`src/rtl/keypad_pkg.sv`:
```
// Shared constants and event payload for the keypad matrix scanner.
package keypad_pkg;

   localparam int unsigned KEY_ROWS  = 4;
   localparam int unsigned KEY_COLS  = 4;
   localparam int unsigned KEY_COUNT = 16;
   localparam int unsigned KEY_IDX_W = 4;

   // One press/release event as queued for game logic.
   typedef struct packed {
      logic                 press;
      logic [KEY_IDX_W-1:0] code;
   } key_event_t;

   // Matrix positions of the game keys.
   localparam logic [KEY_IDX_W-1:0] KEY_LEFT  = 4'd4;
   localparam logic [KEY_IDX_W-1:0] KEY_FIRE  = 4'd5;
   localparam logic [KEY_IDX_W-1:0] KEY_RIGHT = 4'd6;

endpackage

```
`src/rtl/keypad_matrix_scanner_fifo.sv`:
```
// Synchronous event FIFO with registered head, empty and full flags.
module key_event_fifo
   import keypad_pkg::*;
#(
   parameter int unsigned FIFO_DEPTH = 8
) (
   input  logic       clk,
   input  logic       reset,
   input  logic       push,
   input  key_event_t din,
   input  logic       pop,
   output logic       full,
   output logic       empty,
   output key_event_t head
);

   localparam int unsigned AW = (FIFO_DEPTH > 1) ? $clog2(FIFO_DEPTH) : 1;
   localparam int unsigned CW = AW + 1;

   key_event_t    mem [FIFO_DEPTH];
   logic [AW-1:0] rd_ptr, wr_ptr, rd_ptr_next, wr_ptr_next;
   logic [CW-1:0] count, count_next;
   logic          do_push, do_pop;
   key_event_t    head_next;

   // Next-state pointers/count; head comes from the bypass when the pushed entry becomes the head.
   always_comb begin
      do_pop      = pop && !empty;
      do_push     = push && (!full || do_pop);
      rd_ptr_next = rd_ptr + (do_pop  ? AW'(1) : AW'(0));
      wr_ptr_next = wr_ptr + (do_push ? AW'(1) : AW'(0));
      count_next  = count + CW'(do_push) - CW'(do_pop);
      if (count_next == '0)
         head_next = '0;
      else if (do_push && ((count - CW'(do_pop)) == '0))
         head_next = din;
      else
         head_next = mem[rd_ptr_next];
   end

   // Storage array, no reset needed.
   always_ff @(posedge clk) begin
      if (do_push) mem[wr_ptr] <= din;
   end

   // Pointers, occupancy and registered head/flags.
   always_ff @(posedge clk or negedge reset) begin
      if (!reset) begin
         rd_ptr <= '0;
         wr_ptr <= '0;
         count  <= '0;
         empty  <= 1'b1;
         full   <= 1'b0;
         head   <= '0;
      end else begin
         rd_ptr <= rd_ptr_next;
         wr_ptr <= wr_ptr_next;
         count  <= count_next;
         empty  <= (count_next == '0);
         full   <= (count_next == CW'(FIFO_DEPTH));
         head   <= head_next;
      end
   end

endmodule

```
`src/rtl/keypad_matrix_scanner.sv`:
```
// 4x4 active-low keypad scanner: column strobe, frame debounce, event queue.
module keypad_matrix_scanner
   import keypad_pkg::*;
#(
   parameter int unsigned SCAN_DIV        = 16,
   parameter int unsigned DEBOUNCE_FRAMES = 4,
   parameter int unsigned FIFO_DEPTH      = 8
) (
   input  logic        clk,
   input  logic        reset,
   output logic [3:0]  col_out,
   input  logic [3:0]  row_in,
   output logic        key_valid,
   input  logic        key_ready,
   output logic [3:0]  key_code,
   output logic        key_press,
   output logic [15:0] key_state,
   output logic        overflow,
   input  logic        ovf_clr
);

   localparam int unsigned DW = (SCAN_DIV > 1) ? $clog2(SCAN_DIV) : 1;
   localparam int unsigned SW = $clog2(DEBOUNCE_FRAMES + 1);
   localparam logic [DW-1:0] DWELL_LAST = DW'(SCAN_DIV - 1);
   localparam logic [SW-1:0] STAB_MAX   = SW'(DEBOUNCE_FRAMES);

   logic [3:0]           row_meta, row_sync;
   logic                 scan_on;
   logic [DW-1:0]        dwell_cnt;
   logic [1:0]           col_idx;
   logic [KEY_COUNT-1:0] raw_next, raw_prev, frame, pending, pending_next;
   logic [SW-1:0]        stab_cnt, stab_next;
   logic                 upd_req;
   logic                 sample, commit;
   logic [3:0]           bit_idx;
   logic                 ev_valid, push_ok, drop;
   logic [3:0]           ev_idx;
   key_event_t           ev, head;
   logic                 fifo_full, fifo_empty, fifo_pop;

   // Two-flop synchroniser on the row returns (idle rows read high).
   always_ff @(posedge clk or negedge reset) begin
      if (!reset) begin
         row_meta <= 4'hF;
         row_sync <= 4'hF;
      end else begin
         row_meta <= row_in;
         row_sync <= row_meta;
      end
   end

   // Column strobe: one-cold rotation, SCAN_DIV cycles per column.
   always_ff @(posedge clk or negedge reset) begin
      if (!reset) begin
         scan_on   <= 1'b0;
         dwell_cnt <= '0;
         col_idx   <= '0;
         col_out   <= 4'b1111;
      end else if (!scan_on) begin
         scan_on <= 1'b1;
         col_out <= 4'b1110;
      end else if (dwell_cnt == DWELL_LAST) begin
         dwell_cnt <= '0;
         col_idx   <= col_idx + 2'd1;
         col_out   <= {col_out[2:0], col_out[3]};
      end else begin
         dwell_cnt <= dwell_cnt + DW'(1);
      end
   end

   // Frame assembly, debounce count and lowest-index event selection.
   always_comb begin
      sample  = scan_on && (dwell_cnt == DWELL_LAST);
      commit  = sample && (col_idx == 2'd3);
      frame   = raw_next;
      bit_idx = '0;
      for (int r = 0; r < int'(KEY_ROWS); r++) begin
         bit_idx        = 4'(r * int'(KEY_COLS)) + {2'b00, col_idx};
         frame[bit_idx] = ~row_sync[2'(r)];
      end
      if (frame != raw_prev)
         stab_next = SW'(1);
      else if (stab_cnt == STAB_MAX)
         stab_next = stab_cnt;
      else
         stab_next = stab_cnt + SW'(1);

      ev_valid = |pending;
      ev_idx   = '0;
      for (int i = int'(KEY_COUNT) - 1; i >= 0; i--) begin
         if (pending[4'(i)]) ev_idx = 4'(i);
      end
      ev.code  = ev_idx;
      ev.press = key_state[ev_idx];

      fifo_pop = key_ready && !fifo_empty;
      push_ok  = ev_valid && (!fifo_full || fifo_pop);
      drop     = ev_valid && !push_ok;

      pending_next = pending;
      if (ev_valid) pending_next[ev_idx] = 1'b0;
      if (upd_req)  pending_next = pending_next | (raw_prev ^ key_state);
   end

   // Raw sampling, frame commit and debounced state update.
   always_ff @(posedge clk or negedge reset) begin
      if (!reset) begin
         raw_next  <= '0;
         raw_prev  <= '0;
         stab_cnt  <= '0;
         upd_req   <= 1'b0;
         key_state <= '0;
         pending   <= '0;
      end else begin
         if (sample) raw_next <= frame;
         if (commit) begin
            raw_prev <= frame;
            stab_cnt <= stab_next;
            upd_req  <= (stab_next == STAB_MAX) && (frame != key_state);
         end else begin
            upd_req  <= 1'b0;
         end
         if (upd_req) key_state <= raw_prev;
         pending <= pending_next;
      end
   end

   // Sticky drop flag; a drop wins over a simultaneous clear.
   always_ff @(posedge clk or negedge reset) begin
      if (!reset)       overflow <= 1'b0;
      else if (drop)    overflow <= 1'b1;
      else if (ovf_clr) overflow <= 1'b0;
   end

   key_event_fifo #(
      .FIFO_DEPTH (FIFO_DEPTH)
   ) u_fifo (
      .clk   (clk),
      .reset (reset),
      .push  (push_ok),
      .din   (ev),
      .pop   (fifo_pop),
      .full  (fifo_full),
      .empty (fifo_empty),
      .head  (head)
   );

   assign key_valid = !fifo_empty;
   assign key_code  = head.code;
   assign key_press = head.press;

endmodule

```
`config.mk`:
```
export PLATFORM = ihp-sg13g2
export DESIGN_NAME = keypad_matrix_scanner
export DESIGN_NICKNAME = d
export VERILOG_FILES = /design/src/rtl/keypad_pkg.sv /design/src/rtl/keypad_matrix_scanner_fifo.sv /design/src/rtl/keypad_matrix_scanner.sv
export SDC_FILE = /design/constraint.sdc
export NUM_CORES = 1
export LEC_CHECK = 0
export ABC_AREA = 0
export BUFFER_PORTS_ARGS = -buffer_cell sg13g2_buf_4
export CORE_MARGIN = 25
export CORE_UTILIZATION = 34
export CTS_CLUSTER_SIZE = 7
export DETAILED_ROUTE_END_ITERATION = 8
export PLACE_DENSITY = 0.57
export SETUP_SLACK_MARGIN = 0.2
export SYNTH_ARGS = -nofsm -noshare
export SYNTH_HDL_FRONTEND = slang
export SYNTH_SLANG_ARGS = --single-unit
```
`constraint.sdc`:
```
create_clock -name clk -period 1.79 [get_ports clk]
set_input_delay 0.179 -clock clk [delete_from_list [all_inputs] [get_ports clk]]
set_output_delay 0.179 -clock clk [all_outputs]
set_load 0.05 [all_outputs]
```
==> results of run 1 <==
[stage by stage]
stage | area, um^2 | hold slack [ps]
floorplan | 12700 | 184
global placement | 13100 | 185
detailed placement | 13100 | 188
CTS | 14700 | 20.9
global route | 15000 | 10.4
finish | 15000 | 33.9
[final timing paths]
kind	from	end	slack, ps	cells past startpoint
worst max register to register	pending[4]	u_fifo.head[1]	270	9
worst max-delay path	pending[4]	u_fifo.head[1]	270	9
min in group clk	ovf_clr	overflow	40	3
max in group asynchronous	reset	u_fifo.head[2]	1200	3
worst min register to register	row_meta[0]	row_sync[0]	190	0
worst min-delay path	reset	raw_next[0]	30	1
[power groups by stage]
stage	sequential (mW)	combinational (mW)	clock, mW
floorplan	4.55	1.27	0
global placement	4.60	1.64	0
detailed placement	4.60	1.64	0
CTS	4.57	1.65	3.76
global route	4.60	1.90	3.92
finish	4.57	1.75	3.72
[placed cells by master (no fill, tap or decap), types with 16 or more instances in the layout]
| cell type | instances |
|---|---|
| dfrbpq_1 | 123 |
| buf_1 | 75 |
| mux2_1 | 64 |
| o21ai_1 | 57 |
| inv_1 | 54 |
| nand2_1 | 47 |
| buf_8 | 34 |
| tiehi | 33 |
| buf_4 | 32 |
| a21oi_1 | 27 |
| xnor2_1 | 27 |
| nor2_1 | 26 |
| a22oi_1 | 23 |
| nand2b_1 | 22 |
| xor2_1 | 21 |
| nor2b_1 | 19 |
| buf_16 | 16 |
[flip-flops by register name, summed over array words and instances (netlist names)]
signal	cells
upd_req	1
pending	16
overflow	1
u_fifo.head	4
row_sync	2
u_fifo.empty	1
row_meta	2
u_fifo.mem	32
u_fifo.wr_ptr	3
col_idx	2
key_state	16
raw_next	16
u_fifo.rd_ptr	3
col_out	4
raw_prev	16
dwell_cnt	4
stab_cnt	3
u_fifo.full	1
scan_on	1
u_fifo.count	4
[worst reg2reg max path: cells and delay by family (launching register included)]
family                 cells  stage delay, ps
multiplexers               1             210
buffers and inverters      2             200
AO/OA/AOI/OAI              2             130
flip-flops                 1             200
AND/OR/NAND/NOR            4             670
[layout make-up]
cell class                      instances  area (um^2)  area share
Clock inverter                          4         21.8     0.00145
Tie cell                               34          247      0.0165
Inverter                               51          279      0.0187
Multi-Input combinational cell        450         5270       0.352
Timing Repair Buffer                  121         1160      0.0778
Sequential cell                       132         6480       0.433
Clock buffer                           49         1500       0.100
[cell usage after synthesis (2+ instances only)]
cell type and n:
nor2_2 2, mux4_1 3, nor4_1 9, xor2_1 21
nand3b_1 3, mux2_2 2, and3_1 2, a21oi_1 27
buf_1 42, inv_1 51, nor4_2 4, nand2_1 47
buf_4 2, nand2b_1 23, xnor2_1 27, nand3_1 9
nor2_1 26, dfrbpq_1 132, nor2b_1 20, mux2_1 64
a22oi_1 23, nand4_1 11, or2_1 6, a21o_1 14
and2_1 11, a21oi_2 4, buf_8 5, o21ai_1 57
and4_1 4, or3_1 6, a221oi_1 10, buf_2 2
nor3_1 12
[routing by layer]
metal / track usage / up-vias / share of wire
Metal1: - / 2738 / -
Metal3: 0.0819 / 94 / 0.42
Metal5: 0 / - / 0
Metal4: 0.000745 / 0 / 0.022
Metal2: 0.135 / 2346 / 0.56
[cells by family (layout without fill, tap and decap cells)]
family	count (synthesis)	in the layout	synth area share
AND/OR/NAND/NOR	198	198	0.147
AO/OA/AOI/OAI	135	135	0.111
buffers and inverters	103	225	0.0634
multiplexers	69	69	0.105
flip-flops	132	132	0.517
XOR/XNOR	48	48	0.0557
other	2	34	0.00116
[timing repair]
| item | in CTS | in global routing |
|---|---|---|
| resized for setup | 0 | 23 |
| setup buffers | 0 | 25 |
| hold endpoints to repair | 2 | 0 |
| pin swaps | 0 | 12 |
| endpoints found under the setup margin | 1 | 30 |
| hold buffers | 2 | 0 |
==> impl_metrics.json, run 1 <==
{
  "grt_pass1_wl_um": 35400,
  "path_cells": "nor4_2 > nand4_1 > buf_1 > buf_2 > o21ai_1 > nand2b_1 > nor4_2 > mux2_2 > a21oi_2",
  "die_height_um": 242,
  "routed_wl_um": 23100,
  "first_iter_violations": 247,
  "track_usage": 0.0529,
  "seq_area_frac_synth": 0.517,
  "arrival_ps": 1770,
  "worst-path-max-fanout": 5,
  "place_congestion": 0.472,
  "total_power_mw": 10.0,
  "worstSetupStartpointType": "flip-flop",
  "cp_slowest_cell": "nor4_2",
  "insertion_delay_ps": 370,
  "tightest_slew_ps": 754,
  "dr_wl_metal4_um": 514,
  "hp-class": "in2async",
  "cap_violations": 0,
  "syn_area_um2": 12500,
  "status": "complete, but fails checks",
  "synth_top_area_cell": "dfrbpq_1",
  "fill_cells": 2211,
  "cp_data_required_time_ps": 2040,
  "yosys.cell_types.count": 39,
  "critPathBufInv": 2,
  "areaGrowthSynthToFinish_pct": 19.6,
  "dp_cells": 761,
  "setup_viol": 0,
  "drt_first_pass_iters": 4,
  "fin_skew_ps": 6.96,
  "clkTransAtPathRegs_ps": 30,
  "max_stage_delay_ps": 210,
  "crit_family": "simple AND/OR/NAND/NOR gates",
  "cts.sinks": 132,
  "p_switching_mw": 2.14,
  "vias_per_cell": 6.16,
  "io_buffers": 31,
  "synth_top_area_share": 0.517,
  "rsz0062_at_grt": "yes",
  "cts.htree.levels": 5,
  "critical_path_class": "reg2reg",
  "fin_crit_sh": 0.850,
  "crit_path_frequent_cell": "nor4_2",
  "metal3_length_um": 9740,
  "dpl_worst_slack_ps": 181,
  "clockRootBuffer": "buf_8",
  "grt-ovfl-total": 0,
  "rows": 50,
  "finalMaxSlewViolations": 0,
  "layout-drive-gt1-share": 0.145,
  "vdd_drop_max_mv": 7.26,
  "place_hpwl_um": 16900,
  "drc": 0,
  "cts_tree": "done",
  "setup_slack_ps": 268,
  "final_nets": 847,
  "pwr-share-seq": 0.455,
  "antenna_found_initial": 0,
  "syn_area_per_cell_um2": 18.2,
  "core_um2": 36100,
  "ys.flop_type": "dfrbpq_1",
  "num_antenna_cells": 0,
  "tap_cells": 0,
  "p_clk_frac": 0.370,
  "grt_start_max_net_pins": 17,
  "synthCells": 687,
  "comb_power_share": 0.174,
  "final_cells": 841,
  "power.density_nw_per_um2": 670,
  "wl_metal2_um": 12800,
  "final_antenna_net_count": 0,
  "synth.area.top_cells": "dfrbpq_1 52%, mux2_1 9.3%, o21ai_1 4.1%",
  "clockBufferDepth": 3,
  "min_period_ps": 1520,
  "cts_buffers": 49,
  "start_util": 0.347,
  "ys_warn_count": 1,
  "relSlewSlack": 0.699,
  "fin_tns_setup_ps": 0,
  "violations": "max-fanout violations",
  "finalCoreUtilization": 0.415,
  "fp.dieW_um": 242,
  "wl_per_cell_um": 27.5,
  "vias": 5178,
  "pin_count": 35,
  "synth-seq-cells": 132,
  "leakage_nw": 1410,
  "grt_pass1_vias": 5194,
  "drv_fanout": 1,
  "hold_violations": 0,
  "switching_share": 0.213,
  "end_kind": "flip-flop",
  "clock.fmax_mhz": 657,
  "internal_power_mw": 7.89,
  "die_area_um2": 58500
}
No activity file was read; power rests on OpenSTA's default activity.
==> inputs of run 2 (changes only) <==
==> constraint.sdc (replaced) <==
create_clock -name clk -period 1.53 [get_ports clk]
set_input_delay 0.306 -clock clk [delete_from_list [all_inputs] [get_ports clk]]
set_output_delay 0.306 -clock clk [all_outputs]
set_load 0.05 [all_outputs]
==> run 2 against run 1 <==
Compared with the run above: the run still ends with max-fanout violations unresolved; core utilization increased by 1.6 points; register-to-register slack got worse by 140 ps; worst setup slack got worse by 140 ps; flip-flop and latch count unchanged; combinational power increased by 25%; largest power group unchanged.
==> impl_metrics.json, run 2 (synthesis results as in run 1) <==
{
  "status": "complete, but fails checks",
  "violations": "max-fanout violations",
  "die_height_um": 242,
  "place_area_um2": 13500,
  "fin_crit_sh": 0.918,
  "fp.dieW_um": 242,
  "num_antenna_cells": 0,
  "dp_cells": 802,
  "final_nets": 896,
  "place_hpwl_um": 17500,
  "rows": 50,
  "start_util": 0.347,
  "areaGrowthSynthToFinish_pct": 24.1,
  "timing.rr.start": "col_idx[0]",
  "vias_per_cell": 5.98,
  "final_cells": 891,
  "wl_metal2_um": 12400,
  "antenna_found_initial": 0,
  "wl_per_cell_um": 26.4,
  "hold_violations": 0,
  "hp-class": "in2reg",
  "grt_pass1_wl_um": 36200,
  "layout_common_cells": "124 x dfrbpq_1, 99 x buf_1, 64 x mux2_1, 57 x o21ai_1, 55 x inv_1",
  "cts.sinks": 132,
  "cap_violations": 0,
  "tap_cells": 0,
  "io_buffers": 31,
  "holdPathEnd": "row_meta[0]",
  "vdd_drop_max_mv": 13.1,
  "drt_first_pass_iters": 4,
  "largest_register": "u_fifo.mem",
  "cts_buffers": 49,
  "dr_wl_metal4_um": 781,
  "min_period_ps": 1400,
  "clkTransAtPathRegs_ps": 20,
  "critical_path_class": "reg2reg",
  "fin_skew_ps": 4.30,
  "relSlewSlack": 0.909,
  "routed_wl_um": 23500,
  "min_path_cells": 2,
  "finalCoreUtilization": 0.430,
  "cp_data_required_time_ps": 1770,
  "grt_pass1_vias": 5528,
  "clockBufferDepth": 3,
  "top_layer_used": "Metal4",
  "grt_start_max_net_pins": 17,
  "core_um2": 36100,
  "end_kind": "flip-flop",
  "r2r_cells": 8,
  "first_iter_violations": 267,
  "layout-drive-gt1-share": 0.182,
  "tightest_slew_ps": 228,
  "final_common_cell": "dfrbpq_1",
  "r2r_end": "stab_cnt[1]",
  "rsz0062_at_grt": "yes",
  "largest_register_ffs": 32,
  "hp-start": "row_in[0]",
  "setup_viol": 0,
  "fin_tns_setup_ps": 0,
  "die_area_um2": 58500,
  "drc": 0,
  "finalMaxSlewViolations": 0,
  "arrival_ps": 1640,
  "clock.fmax_mhz": 712,
  "drv_fanout": 1,
  "cts_tree": "done",
  "grt-ovfl-total": 0,
  "pin_count": 35,
  "power.density_nw_per_um2": 764,
  "track_usage": 0.0539,
  "leakage_nw": 1390,
  "total_power_mw": 11.9,
  "worst-path-max-fanout": 4,
  "fill_cells": 2179,
  "vias": 5331,
  "clockRootBuffer": "buf_8",
  "insertion_delay_ps": 370,
  "r2r_slack_ps": 130,
  "place_congestion": 0.477,
  "worstSetupStartpointType": "flip-flop",
  "final_antenna_net_count": 0,
  "cts.htree.levels": 5,
  "metal3_length_um": 10300,
  "final_area_um2": 15500
}
-- run 2: critical path, stage by stage, from the launching register on --
cell and delay [ps]:
dfrbpq_2 190, nor2b_2 130, mux2_1 180, a221oi_1 160, nand3_1 130, nor4_2 250
buf_1 140, o21ai_1 60, o21ai_1 40
-- run 2: final cells by class --
class,count,area [um^2],share of cell area
clock buffers,50,1510,0.0973
clock inverters,4,21.8,0.00140
inverters,51,278,0.0179
multi-input cells,450,5350,0.344
flip-flops and latches,132,6480,0.417
tie cells,34,247,0.0159
repair buffers,170,1650,0.106
-- run 2: report_power, final --
group / internal, mW / switching, mW
combinational: 1.09 / 1.09
clock: 3.11 / 1.25
sequential: 5.12 / 0.216
total: 9.31 / 2.56
-- run 2: layer usage --
metal   GRT usage  up-vias
Metal1          -     2837
Metal2      0.131     2402
Metal3     0.0874       92
Metal4    0.00134        0
Metal5          0        -
-- run 2: per-stage QoR --
| stage | worst slack (ps) | hold slack, ps |
|---|---|---|
| final | 126 | 61.1 |
| after global routing | 25.0 | 29.9 |
| after CTS | 111 | 38.5 |
| after detailed placement | 2.64 | 184 |
| after global placement | 16.8 | 186 |
| after floorplan | 87.0 | 184 |
-- run 2: repair_timing --
action                     CTS  global route
gates resized for setup     25            25
pin swaps                   12            15
setup buffers               24            11
setup endpoints to repair   34            45
hold buffers                 0             0
-- run 2: worst max path at each step --
| stage | from | to | slack [ps] | depth (start not counted) |
|---|---|---|---|---|
| detailed placement | key_ready | u_fifo.head[1] | 3 | 8 |
| CTS | col_idx[0] | stab_cnt[1] | 110 | 8 |
| finish | col_idx[0] | stab_cnt[1] | 130 | 8 |
| global placement | col_idx[0] | upd_req | 20 | 8 |
| global route | col_idx[0] | stab_cnt[1] | 20 | 8 |
| floorplan | pending[1] | u_fifo.head[4] | 90 | 9 |
==> inputs of run 3 (changes only) <==
ABC_AREA = 1   (was 0)
PLACE_DENSITY = 0.58   (was 0.57)
==> run 3 against run 2 <==
Compared with the run above: the run still ends with max-fanout violations unresolved; final area fell by 2.9%; synthesized area down 5.7%; critical path depth is 4 higher; clock power hardly changed; sequential power grew 1%; first-iteration DRC count fell by 14%; largest cell class unchanged; largest power group unchanged; highest routed layer is now Metal5.
==> impl_metrics.json, run 3 <==
{
  "cap_violations": 0,
  "largest_register_ffs": 32,
  "start_util": 0.350,
  "violations": "max-fanout violations",
  "seq_area_frac_synth": 0.548,
  "status": "complete, but fails checks",
  "setup_viol": 0,
  "drv_fanout": 1,
  "busiest_layer": "Metal2",
  "vdd_drop_max_mv": 14.8,
  "leakage_nw": 1260,
  "layout-drive-gt1-share": 0.204,
  "use_metal4": 0,
  "synthCells": 739,
  "power.density_nw_per_um2": 807,
  "yosys.cell_types.count": 34,
  "worstSetupStartpointType": "flip-flop",
  "vias_per_cell": 5.45,
  "synth-seq-cells": 132,
  "drc": 0,
  "clockBufferDepth": 3,
  "relSlewSlack": 0.907,
  "place_hpwl_um": 15300,
  "min_period_ps": 1310,
  "grt_pass1_vias": 5359,
  "grt_pass1_wl_um": 33400,
  "worst-path-max-fanout": 4,
  "insertion_delay_ps": 370,
  "crit_path_frequent_cell": "nor2_2",
  "wl_metal2_um": 12000,
  "ys.flop_type": "dfrbpq_1",
  "clockRootBuffer": "buf_8",
  "end_kind": "flip-flop",
  "cts_buffers": 49,
  "die_height_um": 236,
  "synth_most_common_cell": "nand2_1",
  "fin_skew_ps": 5.52,
  "tap_cells": 0,
  "fin_tns_setup_ps": 0,
  "layout_common_cells": "131 x nand2_1, 122 x dfrbpq_1, 90 x inv_1, 89 x buf_1, 74 x o21ai_1",
  "syn_area_um2": 11800,
  "antenna_found_initial": 0,
  "fin_crit_sh": 0.858,
  "setup_slack_ps": 217,
  "vias": 5193,
  "hold_violations": 0,
  "finalCoreUtilization": 0.448,
  "final_nets": 957,
  "areaGrowthSynthToFinish_pct": 27.9,
  "hp-class": "in2reg",
  "dr_wl_metal4_um": 374,
  "fp.dieW_um": 236,
  "clock.fmax_mhz": 762,
  "grt_start_max_net_pins": 17,
  "place_congestion": 0.489,
  "whs_ps": 58.5,
  "clkTransAtPathRegs_ps": 20,
  "metal3_usage": 0.0796,
  "die_area_um2": 55800,
  "grt-ovfl-total": 0,
  "final_antenna_net_count": 0,
  "cp_slowest_cell": "dfrbpq_2",
  "track_usage": 0.0514,
  "ys_top_cells_by_count": "146 x nand2_1, 132 x dfrbpq_1, 90 x inv_1",
  "metal3_length_um": 8630,
  "cp_data_required_time_ps": 1780,
  "pin_count": 35,
  "rows": 48,
  "max_stage_delay_ps": 210,
  "io_buffers": 31,
  "synth_top_area_share": 0.548,
  "dpl_worst_slack_ps": 42.7,
  "cts_tree": "done",
  "path_cells": "nor2_2 > buf_8 > nand2_2 > o21ai_1 > buf_2 > xnor2_1 > and2_1 > nand2_2 > nor2_2 > nand2b_2 > nor2_2 > nor2b_2",
  "final_common_cell": "nand2_1",
  "arrival_ps": 1560,
  "syn_area_per_cell_um2": 16.0,
  "rsz0062_at_grt": "yes",
  "routed_wl_um": 21000,
  "critical_path_class": "reg2reg",
  "first_iter_violations": 229,
  "synth_top_area_cell": "dfrbpq_1",
  "wl_per_cell_um": 22.1,
  "cts.sinks": 132,
  "drt_first_pass_iters": 4,
  "total_power_mw": 12.2,
  "tightest_slew_ps": 234,
  "metal2_usage": 0.131,
  "core_um2": 33700,
  "num_antenna_cells": 0,
  "largest_register": "u_fifo.mem",
  "fill_cells": 2040,
  "ys_warn_count": 1,
  "cts.htree.levels": 5,
  "finalMaxSlewViolations": 0,
  "synth.area.top_cells": "dfrbpq_1 55%, nand2_1 9.0%, o21ai_1 5.7%"
}
## run 3: final timing paths
check                             from  slack (ps)  cells past startpoint       endpoint
setup reg to reg            col_idx[1]         220                     12        upd_req
hold reg to reg            row_meta[1]         190                      0    row_sync[1]
min in group asynchronous        reset         150                      1  key_state[11]
max in group asynchronous        reset         910                      3     pending[5]
hold / removal               row_in[0]          60                      2    row_meta[0]
setup / recovery            col_idx[1]         220                     12        upd_req
## run 3: cells by family after synthesis
family          after synthesis  share of synthesized area
compound gates              128                      0.102
xor+xnor                     48                     0.0591
simple gates                303                      0.211
mux                          13                     0.0202
buf+inv                     113                     0.0585
flops                       132                      0.548
other cells                   2                    0.00123
## run 3: where the power goes
| part | total [mW] | internal [mW] | switching [mW] |
|---|---|---|---|
| logic | 2.41 | 1.05 | 1.36 |
| registers | 5.40 | 5.22 | 0.178 |
| clock network | 4.36 | 3.11 | 1.25 |
| total | 12.2 | 9.38 | 2.79 |
## run 3: critical path, delay by kind of cell, from the launching register on
kind                      cells  cell delay [ps]
and+or+nand+nor               8              630
buffers and inverters         2              220
DFF                           1              210
xor gates and xnor gates      1               90
AOI/OAI and AO/OA             1               50
## run 3: metal layers
metal   up-vias  part of all wire
Metal4        2             0.018
Metal3       52              0.41
Metal5        -           0.00048
Metal2     2270              0.57
Metal1     2869                 -
## run 3: final cells by class
| cell class | count | area, um^2 | area share |
|---|---|---|---|
| flip-flops and latches | 132 | 6480 | 0.430 |
| clock inverters | 4 | 21.8 | 0.00144 |
| inverters | 93 | 526 | 0.0349 |
| multi-input cells | 492 | 4790 | 0.318 |
| tie cells | 34 | 247 | 0.0164 |
| clock buffers | 50 | 1510 | 0.100 |
| repair buffers | 147 | 1500 | 0.0997 |
## run 3: repair_timing
action / in CTS / in global routing
endpoints found under the hold margin: 0 / 0
gates cloned: 0 / 0
setup buffers: 18 / 33
pin swaps: 8 / 38
hold buffers: 0 / 0
resized for setup: 10 / 51
setup endpoints to repair: 23 / 55
## run 3: metrics by stage
| stage | std cells | area (um^2) |
|---|---|---|
| floorplan | 771 | 12000 |
| global placement | 847 | 12800 |
| detailed placement | 847 | 12800 |
| CTS | 919 | 14500 |
| global route | 952 | 15100 |
| finish | 952 | 15100 |
